[src/rtl/dmux_stream_nway.sv]
// Registered N-way stream demultiplexer: one valid/ready slot per channel,
// unicast or broadcast routing, and a drop counter for out-of-range selects.

module dmux_stream_lane #(
  parameter int W = 16
) (
  input  logic         clk,
  input  logic         rst_n,
  input  logic         load,
  input  logic [W-1:0] word,
  input  logic         ready,
  output logic         valid,
  output logic [W-1:0] data
);
  logic         vld;
  logic [W-1:0] slot;

  // Load beats drain, so a slot refilled while being consumed stays valid.
  always_ff @(posedge clk or negedge rst_n) begin
    if (!rst_n) begin
      vld  <= 1'b0;
      slot <= '0;
    end else if (load) begin
      vld  <= 1'b1;
      slot <= word;
    end else if (ready) begin
      vld  <= 1'b0;
    end
  end

  assign valid = vld;
  assign data  = vld ? slot : '0;
endmodule

module dmux_stream_nway #(
  parameter int W  = 16,
  parameter int N  = 8,
  parameter int SW = $clog2(N),
  parameter int CW = 8
) (
  input  logic           clk,
  input  logic           rst_n,
  input  logic [W-1:0]   in_data,
  input  logic [SW-1:0]  in_sel,
  input  logic           in_bcast,
  input  logic           in_valid,
  output logic           in_ready,
  output logic [N*W-1:0] out_data,
  output logic [N-1:0]   out_valid,
  input  logic [N-1:0]   out_ready,
  output logic           sel_err,
  output logic [CW-1:0]  drop_cnt
);
  logic [N-1:0]        free, load;
  logic [N-1:0][W-1:0] lane_data;
  logic                sel_ok, sel_free, acc, bad;

  always_comb begin
    free     = ~out_valid | out_ready;
    sel_ok   = {1'b0, in_sel} < (SW+1)'(N);
    sel_free = 1'b0;
    for (int i = 0; i < N; i++)
      if (in_sel == SW'(i)) sel_free = free[i];
    // A bad select is always accepted so the producer never stalls on it.
    if (in_bcast)    in_ready = &free;
    else if (sel_ok) in_ready = sel_free;
    else             in_ready = 1'b1;
    acc  = in_valid & in_ready;
    bad  = acc & ~in_bcast & ~sel_ok;
    load = '0;
    for (int i = 0; i < N; i++)
      load[i] = acc & (in_bcast | (sel_ok & (in_sel == SW'(i))));
  end

  for (genvar i = 0; i < N; i++) begin : g_lane
    dmux_stream_lane #(.W(W)) u_lane (
      .clk   (clk),
      .rst_n (rst_n),
      .load  (load[i]),
      .word  (in_data),
      .ready (out_ready[i]),
      .valid (out_valid[i]),
      .data  (lane_data[i])
    );
  end

  assign out_data = lane_data;

  always_ff @(posedge clk or negedge rst_n) begin
    if (!rst_n) begin
      sel_err  <= 1'b0;
      drop_cnt <= '0;
    end else begin
      sel_err <= bad;
      if (bad && drop_cnt != '1) drop_cnt <= drop_cnt + 1'b1;
    end
  end
endmodule

[config.mk]
export PLATFORM = asap7
export DESIGN_NAME = dmux_stream_nway
export DESIGN_NICKNAME = d
export VERILOG_FILES = /design/src/rtl/dmux_stream_nway.sv
export SDC_FILE = /design/constraint.sdc
export NUM_CORES = 1
export LEC_CHECK = 0
export BUFFER_PORTS_ARGS = -buffer_cell BUFx2_ASAP7_75t_R
export CAP_MARGIN = 15
export CELL_PAD_IN_SITES_DETAIL_PLACEMENT = 1
export CELL_PAD_IN_SITES_GLOBAL_PLACEMENT = 1
export CORE_UTILIZATION = 47
export CORNER = TC
export DETAILED_ROUTE_END_ITERATION = 16
export PLACE_DENSITY = 0.87
export SLEW_MARGIN = 20
export SYNTH_ARGS = -nofsm -noshare
export SYNTH_HDL_FRONTEND = slang
export SYNTH_SLANG_ARGS = --single-unit
[constraint.sdc]
# times in ps, capacitances in fF
create_clock -name clk -period 670 [get_ports clk]
set_clock_uncertainty 10 [all_clocks]
set_input_delay 134 -clock clk [delete_from_list [all_inputs] [get_ports clk]]
set_output_delay 134 -clock clk [all_outputs]
set_load 10 [all_outputs]
# Word level (Yosys, flattened, before mapping)
# Index checks and enable logic that the tools add are counted.
# Widths: inputs -> output; s select.
word_totals:
  ff_bits: 136
  latchBits: 0
  ramBits: 0
  rom_bits: 0
  inputBits: 31
  out_inout_bits: 146
  elab_cells: 85
  n_memories: 0
op_classes:
  n_addsub: 0
  n_mul: 0
  div: 0
  magnitude_cmp: 0
  eq_ne: 7
  shift: 0
  mux: 33
  n_bitwise: 19
  n_reduce_logical: 10
ops:
  columns: ["op", "count"]
  rows:
  - ["$mux 16", 8]
  - ["$mux 1", 25]
  - ["$reduce_bool 2->1", 8]
  - ["$eq 3x3->1 const B", 4]
  - ["$and 1x1->1", 9]
  - ["$not 8->8", 1]
  - ["$or 1x1->1", 8]
  - ["$or 8x8->8", 1]
  - ["$reduce_and 8->1", 1]
  - ["$eq 3x2->1 const B", 2]
  - ["$eq 3x1->1 const B", 1]
  - ["$logic_not 3->1", 1]

# Longest topological paths before layout
# Gate-level depths: netlist of run 1.
depth:
  ltp_word: 14
  mapped_depth: 9
  ltp_nobuf: 6

# Hierarchy
# From an unflattened synthesis of run 1, not the netlist that was laid out.
unflattened:
  hier_cells: 667
  hier_area_um2: 101.491
by_module_without_submodules:
  columns: ["mod", "instances", "cells_each", "area_per_inst_um2", "seq_area_each_um2"]
  rows:
  - ["dmux_stream_lane", 8, 75, 11.941, 6.444]
  - ["dmux_stream_nway", 1, 67, 5.963, 0.000]

# Least setup slack after synthesis of run 1
# No wires, ideal clock.
synth_path:
  path_kind: "input-to-output"
  startpoint: "in in_sel[0]"
  endpoint: "out in_ready"
  t_arrival_ps: 358.8
  t_required_ps: 526.0
  slack_ps: 167.2
  cell_stages: 7
  path_buffers: 3
  path_cell_list: "BUFx6f > OR4x1 > OA211x2 > AND4x1 > OR4x1 > BUFx6f > BUFx4f"
synth_between:
  elab_chain_cells: 10
  word_cells_on_any_way: 17
  cone_classes: "eq/ne (7); mux (9); reduce/logical (1)"
synth_rtl:
  columns: ["element", "line", "rtl"]
  rows:
  - ["start, declared", "44", "input logic [SW-1:0] in_sel,"]
  - ["$logic_not 3->1", "63", "if (in_sel == SW'(i)) sel_free = free[i];"]
  - ["$mux 1 (7 in series)", "63", null]
  - ["$mux 1 (*)", "63", null]
  - ["$mux 1 (*)", "65", "if (in_bcast) in_ready = &free;"]
  - ["end, declared", "47", "output logic in_ready,"]
# Mark *: on every way between the ends. The rest lies on a longest branch, timed or not.

# Worst setup path in the final report of run 1
layout_path:
  startpoint: "reg g_lane[6].u_lane.vld"
  endpoint: "out in_ready"
layout_between:
  elab_chain_cells: 5
  word_cells_on_any_way: 6
  cone_classes: "mux (3); bitwise (2); reduce/logical (1)"
layout_rtl:
  columns: ["element", "line", "rtl"]
  rows:
  - ["start, declared", "15", "logic vld;"]
  - ["start signal, assigned", "21", "vld <= 1'b0;"]
  - ["start signal, assigned", "24", "vld <= 1'b1;"]
  - ["start signal, assigned", "27", "vld <= 1'b0;"]
  - ["$not 8->8 (*)", "59", "free = ~out_valid | out_ready;"]
  - ["$or 8x8->8 (*)", "59", null]
  - ["$mux 1 (2 in series)", "63", null]
  - ["$mux 1 (*)", "65", null]
# Marked as above.

==> reports/metrics.csv, run 1 <==
stage,metric,value,unit
drt,DRT Pass-1 Iters,4,
finish,register area,51.6,um^2
logic_synthesis,Avg Inst Size Synth,0.131,um^2
timing,Sum Neg Setup Slack,0,ps
clock_network,Post CTS Setup Buffer Count,0,
finish,multi-input logic area,40.1,um^2
floorplan,row cnt,54,
clock_network,htree depth,4,
clock_network,post-CTS sizing,0,
critical_path,startpoint types,flop,
drt,vias per inst,6.58,
finish,ANT cells,0,
grt,grt ovf,0,
logic_synthesis,"Seq/Total Area, Yosys",49.7,%
clock_network,"Reg clk slew, reported paths",17,ps
grt,vias in the first global route,7234,
finish,Fillers,1670,
timing,final setup violation count,0,
finish,share of layout cells above drive strength 1,21.8,%
drt,post-DR wirelength/cell,2.22,um
drt,vias post-DR,7777,
timing,max_slew headroom,44.6,%
finish,cell area after layout,126,um^2
clock_network,cts hold-fix bufs,0,
floorplan,Initial Util,48.1,%
logic_synthesis,largest cells by area after synthesis,"DFFASRHQNx1, AND3x1, AO21x1, NOR2x1, INVx1",
power_and_ir_drop,Pleak,86.0,nW
clock_network,clock tree buffer depth,2,
floorplan,# IOs,177,
floorplan,die area,284,um^2
placement,Final GP Congestion,0.559,
logic_synthesis,synthesized netlist cell count,791,
floorplan,chip height,16.9,um
timing,Tmin final,547,ps
finish,most frequent cells in the layout,"BUFx2, INVx1, DFFASRHQNx1, TIEHIx1, AND3x1",
drt,DR iter-0 viols,237,
finish,nets@finish,1094,
placement,detailed placement HPWL,1800,um
timing,Max Transition Viols Final,0,
critical_path,crit-path max FO,18,
floorplan,die width,16.9,um
clock_network,Root Driver,BUFx4,
placement,Post-DP Area,121,um^2
logic_synthesis,Yosys warning count,1,
critical_path,Critical Setup Path Class,reg2out,
critical_path,Crit path arrival time,403,ps
drt,# DRC,0,
critical_path,CP required,526,ps
timing,Tightest Pin Transition,177,ps
timing,f_max,1830,MHz
logic_synthesis,post-synth top area share,49.7,%
drt,Total Wirelength,2630,um
grt,gr usage total,11.1,%
placement,DP Cell Count,1151,
timing,Tcrit/Tclk final,81.7,%
timing,WHS,48.5,ps
logic_synthesis,Synth area leader,DFFASRHQNx1,
logic_synthesis,Synth Register Bits,136,
hold_path,worst min-delay path category,in2async,
logic_synthesis,Post-Syn Area,104,um^2
finish,Finished Layout Cells,1182,
critical_path,endpoint class of the critical path,primary output,
job,max-cap violations,0,
timing,final hold vios,0,
power_and_ir_drop,worst vdd ir,0.00230,V
finish,Layout area overhead,21.5,%
clock_network,Clock Sink Count,136,
grt,largest net degree at the start of global routing,107,
drt,post-route ant nets,0,
logic_synthesis,"Primary FF master, synth",DFFASRHQNx1,
clock_network,worst skew pair latency,83,ps
placement,port bufs,167,
logic_synthesis,unique cell type count in the Yosys netlist,26,
clock_network,CTS buffer count,17,
floorplan,core area,216,um^2
finish,"most common cell after layout, fill and taps aside",BUFx2,
logic_synthesis,ys async rst share,100,%
grt,first-pass GRT wire length,3900,um
power_and_ir_drop,Pwr per Cell Area,8000,nW/um^2
clock_network,CTS tree,built,
status,status,completed,
timing,RSZ-0062 raised after global routing,no,
-- synthesized netlist by cell type (4+ instances only) --
cell	number
OA211x2	4
AO21x1	133
NAND2x1	8
BUFx2	39
NOR2x1	132
INVx1	141
BUFx6f	8
OR2x2	5
NAND2x2	6
OA21x2	7
AND3x1	134
BUFx3	20
DFFASRHQNx1	136
-- sequential cells by signal (all words and copies together), names as in the netlist --
name and flops:
g_lane.u_lane.valid 8, g_lane.u_lane.slot 128
-- worst paths after layout --
path | slack (ps) | from | endpoint | cells after the start
max | 123 | g_lane[6].u_lane.valid | in_ready | 5
min in group clk | 57 | out_ready[0] | g_lane[0].u_lane.valid | 2
max in group asynchronous | 407 | rst_n | g_lane[4].u_lane.slot[15] | 3
max reg2reg | 124 | g_lane[6].u_lane.valid | g_lane[7].u_lane.slot[3] | 7
min | 48 | rst_n | g_lane[4].u_lane.slot[9] | 1
min reg2reg | 63 | g_lane[5].u_lane.slot[10] | g_lane[5].u_lane.slot[10] | 2
-- critical path, stage by stage, from the launching register on --
cell and delay, ps:
DFFASRHQNx1 128, OR2x2 51, OA211x2 39, AND4x1 19, OR4x1 39, BUFx2 40
-- metal layers --
metal  routed length, um  track usage, %  vias up  share of wire, %
M7                     0               0        -                 0
M6                     0               0        0                 0
M5                   104            3.13        0               4.0
M4                   318            3.84      120                12
M3                  1300            22.5      576                49
M2                   909            24.8     4205                35
M1                     -               -     2876                 -
-- through the flow --
stage                     setup slack (ps)  power [mW]  util, %
after floorplan                        167       0.708        -
after global placement                 158       0.767     55.9
after detailed placement               152       0.771     55.9
after CTS                              119        1.01     58.2
after global routing                   108        1.04     58.4
final                                  123        1.01     58.4
-- layout make-up --
cell class                      count  share of cell area [%]
Clock buffer                       22                    3.46
Sequential cell                   136                    40.9
Timing Repair Buffer              178                    10.9
Tap cell                          108                    2.50
Clock inverter                      8                   0.578
Tie cell                          145                    5.03
Inverter                          141                    4.89
Multi-Input combinational cell    444                    31.8
-- cell families (layout without fill, tap and decap cells) --
family	Yosys count	count (layout)	share of synthesized area (%)
buffers and inverters	209	349	11.6
AOI/OAI and AO/OA	152	152	13.6
and+or+nand+nor	292	292	25.0
DFF	136	136	49.7
other	2	145	0.0843
-- power by group --
part           switching (mW)  internal [mW]
Sequential             0.0674          0.326
Combinational           0.256          0.120
Clock                  0.0991          0.140
Total                   0.423          0.586
(Power assumes the default switching activity.)
==> inputs of run 2 (changes only) <==
CORE_UTILIZATION = 43   (was 47)
PLACE_DENSITY = 0.8   (was 0.87)
clock period = 515 ps   (was 670 ps; I/O delays follow)
==> run 2 against run 1 <==
Critical path depth is the same. First-iteration DRC count shrank 26%. Die area grew 8.2%. Non-clock buffer count grew 3. Final cell count grew 0.93%. Clock power grew 32%. Setup slack lost 58 ps.
==> reports/metrics.csv, run 2 (same netlist as run 1, synthesis figures left out) <==
stage,metric,value,unit,change
drt,DRT Pass-1 Iters,4,,unchanged
finish,ANT cells,0,,unchanged
grt,first-pass GRT wire length,4070,um,+4.5%
hold_path,worst min-delay path category,in2async,,
critical_path,startpoint types,flop,,
placement,port bufs,167,,unchanged
timing,Sum Neg Setup Slack,0,ps,unchanged
finish,nets@finish,1097,,+0.27%
drt,post-DR wirelength/cell,2.24,um,+0.77%
floorplan,Initial Util,43.5,%,-4.6 points
power_and_ir_drop,switching share of total power,41.8,%,-0.12 points
clock_network,Clock Sink Count,136,,unchanged
power_and_ir_drop,Pint,0.766,mW,+31%
finish,cell area after layout,126,um^2,+0.16%
timing,f_max,2220,MHz,
power_and_ir_drop,Seq pwr share,38.6,%,-0.4 points
clock_network,CTS tree,built,,
drt,DR iter-0 viols,176,,-26%
clock_network,cts hold-fix bufs,0,,unchanged
drt,Total Wirelength,2670,um,+1.7%
finish,Top reg by flops,g_lane.u_lane.slot,,
drt,# DRC,0,,unchanged
clock_network,"Reg clk slew, reported paths",16,ps,about the same
critical_path,CP startpoint,g_lane[0].u_lane.valid,,
placement,detailed placement HPWL,1840,um,+2.2%
finish,most frequent cells in the layout,"BUFx2, INVx1, DFFASRHQNx1, TIEHIx1, AND3x1",,
grt,largest net degree at the start of global routing,64,,-40%
timing,Max Transition Viols Final,0,,unchanged
finish,"most common cell after layout, fill and taps aside",BUFx2,,
drt,vias post-DR,7881,,+1.3%
grt,vias in the first global route,7524,,+4.0%
critical_path,r2r setup slk,93,ps,-31 ps
floorplan,row cnt,57,,+5.6%
clock_network,CTS buffer count,17,,unchanged
power_and_ir_drop,Pwr per Cell Area,10400,nW/um^2,+30%
clock_network,Post CTS Setup Buffer Count,0,,unchanged
timing,max_slew headroom,49.6,%,+5.0 points
timing,Tcrit/Tclk final,87.5,%,
grt,grt ovf,0,,unchanged
clock_network,clock tree buffer depth,2,,unchanged
critical_path,CP required,402,ps,-124 ps
finish,Largest register FFs,128,,unchanged
clock_network,post-CTS sizing,0,,unchanged
timing,RSZ-0062 raised after global routing,no,,
clock_network,Root Driver,BUFx4,,
floorplan,die area,307,um^2,+8.2%
finish,Fillers,1763,,+5.6%
power_and_ir_drop,Logic pwr share,37.5,%,+0.2 points
clock_network,htree depth,4,,unchanged
job,max-cap violations,0,,unchanged
placement,Final GP Congestion,0.558,,-0.14%
timing,final setup violation count,0,,unchanged
status,status,completed,,
floorplan,core area,239,um^2,+11%
critical_path,Worst R2R Path Depth,7,,unchanged
timing,final hold vios,0,,unchanged
floorplan,chip height,17.5,um,+4.0%
drt,vias per inst,6.61,,+0.40%
grt,gr usage total,10.7,%,-0.40 points
floorplan,# IOs,177,,unchanged
critical_path,Crit path arrival time,338,ps,-66 ps
timing,Tmin final,451,ps,
critical_path,endpoint class of the critical path,primary output,,
floorplan,die width,17.5,um,+4.0%
power_and_ir_drop,worst vdd ir,0.00282,V,+23%
critical_path,Critical Setup Path Class,reg2out,,
power_and_ir_drop,Clock power frac,24.0,%,+0.3 points
power_and_ir_drop,Sw Pwr,0.550,mW,+30%
placement,Post-DP Area,121,um^2,+0.44%
finish,Layout area overhead,21.7,%,
critical_path,R2R Path Start,g_lane[0].u_lane.valid,,
finish,share of layout cells above drive strength 1,22.2,%,+0.36 points
clock_network,worst skew pair latency,83,ps,about the same
drt,post-route ant nets,0,,unchanged
critical_path,crit-path max FO,3,,-15
power_and_ir_drop,Pleak,85.8,nW,-0.22%
timing,Tightest Pin Transition,161,ps,-15.9 ps
-- run 2: cell types whose count changed in the layout (fill, tap and decap cells not counted), sizes merged --
cell  previous run  this run
BUF            200       205
-- run 2: critical path, cell delays in order (launching register included) --
cell and delay [ps]:
DFFASRHQNx1 65, OR4x1 37, OA211x2 38, AND4x1 19, OR4x1 50, BUFx2 44
-- run 2: final timing paths --
path | to
setup / recovery | in_ready
hold / removal | g_lane[2].u_lane.slot[4]
setup reg to reg | g_lane[0].u_lane.slot[13]
hold reg to reg | g_lane[5].u_lane.slot[12]
max in group asynchronous | g_lane[6].u_lane.slot[11]
min in group clk | g_lane[7].u_lane.valid
-- run 2: layer usage --
layer  routed length, um  GRT usage (%)  share of wire (%)  vias to the layer above
M1                     -              -                  -                     2884
M2                   964           24.6                 36                     4369
M3                  1330           21.7                 50                      520
M4                   290           3.17                 11                      108
M5                    93           2.84                3.5                        0
M6                     0              0                  0                        0
M7                     0              0                  0                        -
-- run 2: cell type report --
class | instances | area, um^2 | area share, %
tie cells | 145 | 6.34 | 5.02
inverters | 141 | 6.17 | 4.89
clock inverters | 8 | 0.700 | 0.554
repair buffers | 181 | 13.6 | 10.8
flip-flops and latches | 136 | 51.6 | 40.8
clock buffers | 24 | 4.51 | 3.57
multi-input cells | 444 | 40.1 | 31.7
well taps | 114 | 3.32 | 2.63
-- run 2: through the flow --
step                      util (%)  worst slack [ps]  power [mW]  hold slack (ps)  instances
final                         52.9              64.2        1.32             21.5       1193
after detailed placement      50.7              27.2        1.00             63.1       1161
after global routing          52.9              52.2        1.35             18.3       1193
after global placement        50.7              36.8        1.00             63.1       1161
after CTS                     52.9              61.9        1.32             21.0       1193
after floorplan                  -              74.2       0.921             61.2        934
-- run 2: power groups by stage --
stage          registers (mW)  clock network [mW]  logic (mW)
2_1_floorplan           0.498                   0       0.423
3_3_place_gp            0.512                   0       0.488
3_5_place_dp            0.512                   0       0.493
4_1_cts                 0.507               0.317       0.494
5_1_grt                 0.514               0.326       0.514
6_report                0.508               0.315       0.493
==> inputs of run 3 (changes only) <==
CORE_UTILIZATION = 35   (was 43)
PLACE_DENSITY = 0.68   (was 0.8)
==> run 3 against run 2 <==
Setup slack improved by 4.6 ps. Register-to-register slack gained 6 ps. Final cell count is 1.2% higher. Critical path depth did not move. Power decreased by 0.26%. Global-route usage down 1.5 points. Critical path type unchanged.
==> reports/metrics.csv, run 3 (same netlist as run 1, synthesis figures left out) <==
stage,metric,value,unit,change
status,status,completed,,
finish,most frequent cells in the layout,"BUFx2, INVx1, DFFASRHQNx1, TIEHIx1, AND3x1",,
timing,RSZ-0062 raised after global routing,no,,
timing,Max Transition Viols Final,0,,unchanged
floorplan,die area,369,um^2,+20%
clock_network,CTS buffer count,17,,unchanged
floorplan,die width,19.2,um,+9.6%
grt,grt ovf,0,,unchanged
critical_path,startpoint types,flop,,
timing,f_max,2240,MHz,+1.0%
timing,Tcrit/Tclk final,86.6,%,-0.89 points
drt,Total Wirelength,2800,um,+4.7%
clock_network,clock tree buffer depth,2,,unchanged
drt,M4 wire len,277,um,-4.5%
drt,routed length on M3,1310,um,-1.1%
critical_path,max incr delay on CP,66,ps,about the same
critical_path,Worst path depth,5,,unchanged
critical_path,CP startpoint,g_lane[0].u_lane.valid,,
grt,vias in the first global route,7205,,-4.2%
critical_path,CP dominant cell by count,OR4x1,,
power_and_ir_drop,Pwr per Cell Area,10300,nW/um^2,-0.97%
finish,Fillers,2006,,+14%
placement,dpl ws,36.3,ps,+9.04 ps
timing,final setup violation count,0,,unchanged
grt,gr usage total,9.21,%,-1.5 points
power_and_ir_drop,Pint,0.753,mW,-1.7%
clock_network,"Reg clk slew, reported paths",16,ps,about the same
timing,Tmin final,446,ps,-4.59 ps
critical_path,Worst path top cell family by delay,simple AND/OR/NAND/NOR gates,,
critical_path,Worst R2R Path Depth,7,,unchanged
critical_path,R2R Path Start,g_lane[0].u_lane.valid,,
drt,DRT Pass-1 Iters,4,,unchanged
power_and_ir_drop,Logic pwr share,37.6,%,about the same
drt,post-DR wirelength/cell,2.32,um,+3.5%
critical_path,crit path max-delay cell type,DFFASRHQNx1,,
timing,final hold vios,0,,unchanged
floorplan,core area,292,um^2,+22%
drt,DR iter-0 viols,214,,+22%
hold_path,worst min-delay path category,in2reg,,
finish,nets@finish,1099,,+0.18%
timing,max_slew headroom,55.1,%,+5.6 points
job,max-cap violations,0,,unchanged
finish,"most common cell after layout, fill and taps aside",BUFx2,,
placement,port bufs,167,,unchanged
critical_path,r2r endpoint,g_lane[0].u_lane.slot[12],,
drt,vias post-DR,7903,,+0.28%
clock_network,Post CTS Setup Buffer Count,0,,unchanged
critical_path,Critical Setup Path Class,reg2out,,
drt,# DRC,0,,unchanged
drt,post-route ant nets,0,,unchanged
floorplan,chip height,19.2,um,+9.6%
timing,WHS,22.0,ps,+0.457 ps
power_and_ir_drop,Pleak,86.3,nW,+0.59%
hold_path,Hold Crit Depth,2,,
grt,first-pass GRT wire length,4160,um,+2.1%
timing,Sum Neg Setup Slack,0,ps,unchanged
placement,Final GP Congestion,0.552,,-1.2%
finish,Finished Layout Cells,1207,,+1.2%
drt,vias per inst,6.55,,-0.88%
critical_path,crit path capture,in_ready,,
placement,DP Cell Count,1174,,+1.1%
clock_network,worst skew pair latency,85,ps,about the same
critical_path,CP required,402,ps,about the same
critical_path,crit-path max FO,3,,unchanged
clock_network,CTS tree,built,,
finish,Layout area overhead,22.6,%,
floorplan,# IOs,177,,unchanged
finish,Largest register FFs,128,,unchanged
finish,share of layout cells above drive strength 1,22.3,%,+0.14 points
power_and_ir_drop,Seq pwr share,38.7,%,about the same
clock_network,cts hold-fix bufs,0,,unchanged
clock_network,Root Driver,BUFx4,,
floorplan,row cnt,63,,+11%
finish,Top reg by flops,g_lane.u_lane.slot,,
critical_path,Crit path arrival time,333,ps,-5 ps
drt,M2 WL,1130,um,+17%
critical_path,r2r setup slk,99,ps,+6 ps
timing,PnR worst setup slack,68.8,ps,+4.59 ps
critical_path,endpoint class of the critical path,primary output,,
clock_network,post-CTS sizing,0,,unchanged
power_and_ir_drop,worst vdd ir,0.00235,V,-17%
finish,ANT cells,0,,unchanged
power_and_ir_drop,Sw Pwr,0.559,mW,+1.7%
critical_path,critical-path cell list,OR4x1 -> OA211x2 -> AND4x1 -> OR4x1 -> BUFx2,,
placement,detailed placement HPWL,1890,um,+2.5%
power_and_ir_drop,Clock power frac,23.7,%,-0.3 points
clock_network,Clock Sink Count,136,,unchanged
grt,largest net degree at the start of global routing,82,,+28%
timing,Tightest Pin Transition,144,ps,-17.8 ps
floorplan,Initial Util,35.5,%,-8.0 points
power_and_ir_drop,Tot Pwr,1.31,mW,-0.26%
critical_path,Buf/Inv on CP,1,,unchanged
clock_network,htree depth,4,,unchanged
power_and_ir_drop,switching share of total power,42.6,%,+0.83 points
run 3: changes by cell type in the layout (fill, tap and decap cells not counted), sizes merged:
| cell | change |
|---|---|
| CKINVDC | +1 |
| BUF | -1 |
| INV | +2 |
run 3: power groups by stage:
stage / logic (mW) / registers, mW / clock network (mW)
floorplan: 0.423 / 0.498 / 0
global placement: 0.489 / 0.514 / 0
detailed placement: 0.494 / 0.513 / 0
CTS: 0.495 / 0.508 / 0.313
global route: 0.514 / 0.515 / 0.324
finish: 0.493 / 0.508 / 0.311
run 3: metrics by stage:
stage               area (um^2)  util (%)
CTS                         127      43.4
global route                127      43.5
finish                      127      43.5
detailed placement          121      41.6
floorplan                   110         -
global placement            121      41.6
run 3: worst min path at each step:
| stage | slack [ps] | from | end |
|---|---|---|---|
| floorplan | 61 | g_lane[0].u_lane.slot[0] | g_lane[0].u_lane.slot[0] |
| global placement | 63 | g_lane[1].u_lane.slot[2] | g_lane[1].u_lane.slot[2] |
| detailed placement | 63 | g_lane[2].u_lane.slot[9] | g_lane[2].u_lane.slot[9] |
| CTS | 20 | out_ready[7] | g_lane[7].u_lane.valid |
| global route | 18 | out_ready[7] | g_lane[7].u_lane.valid |
| finish | 22 | out_ready[7] | g_lane[7].u_lane.valid |
run 3: routing by layer:
metal	vias to the layer above	part of all wire, %	global-route usage (%)
M4	101	9.9	3.40
M5	0	2.9	2.29
M3	481	47	17.8
M6	0	0	0
M7	-	0	0
M1	2888	-	-
M2	4433	40	21.8
run 3: layout make-up:
cell class,instances,area [um^2],share of cell area [%]
clock inverter,11,1.27,0.998
clock buffer,21,4.02,3.16
tie,145,6.34,4.99
multi-input combinational,444,40.1,31.5
tap,126,3.67,2.89
timing repair buffer,183,14.1,11.1
sequential,136,51.6,40.5
inverter,141,6.17,4.85
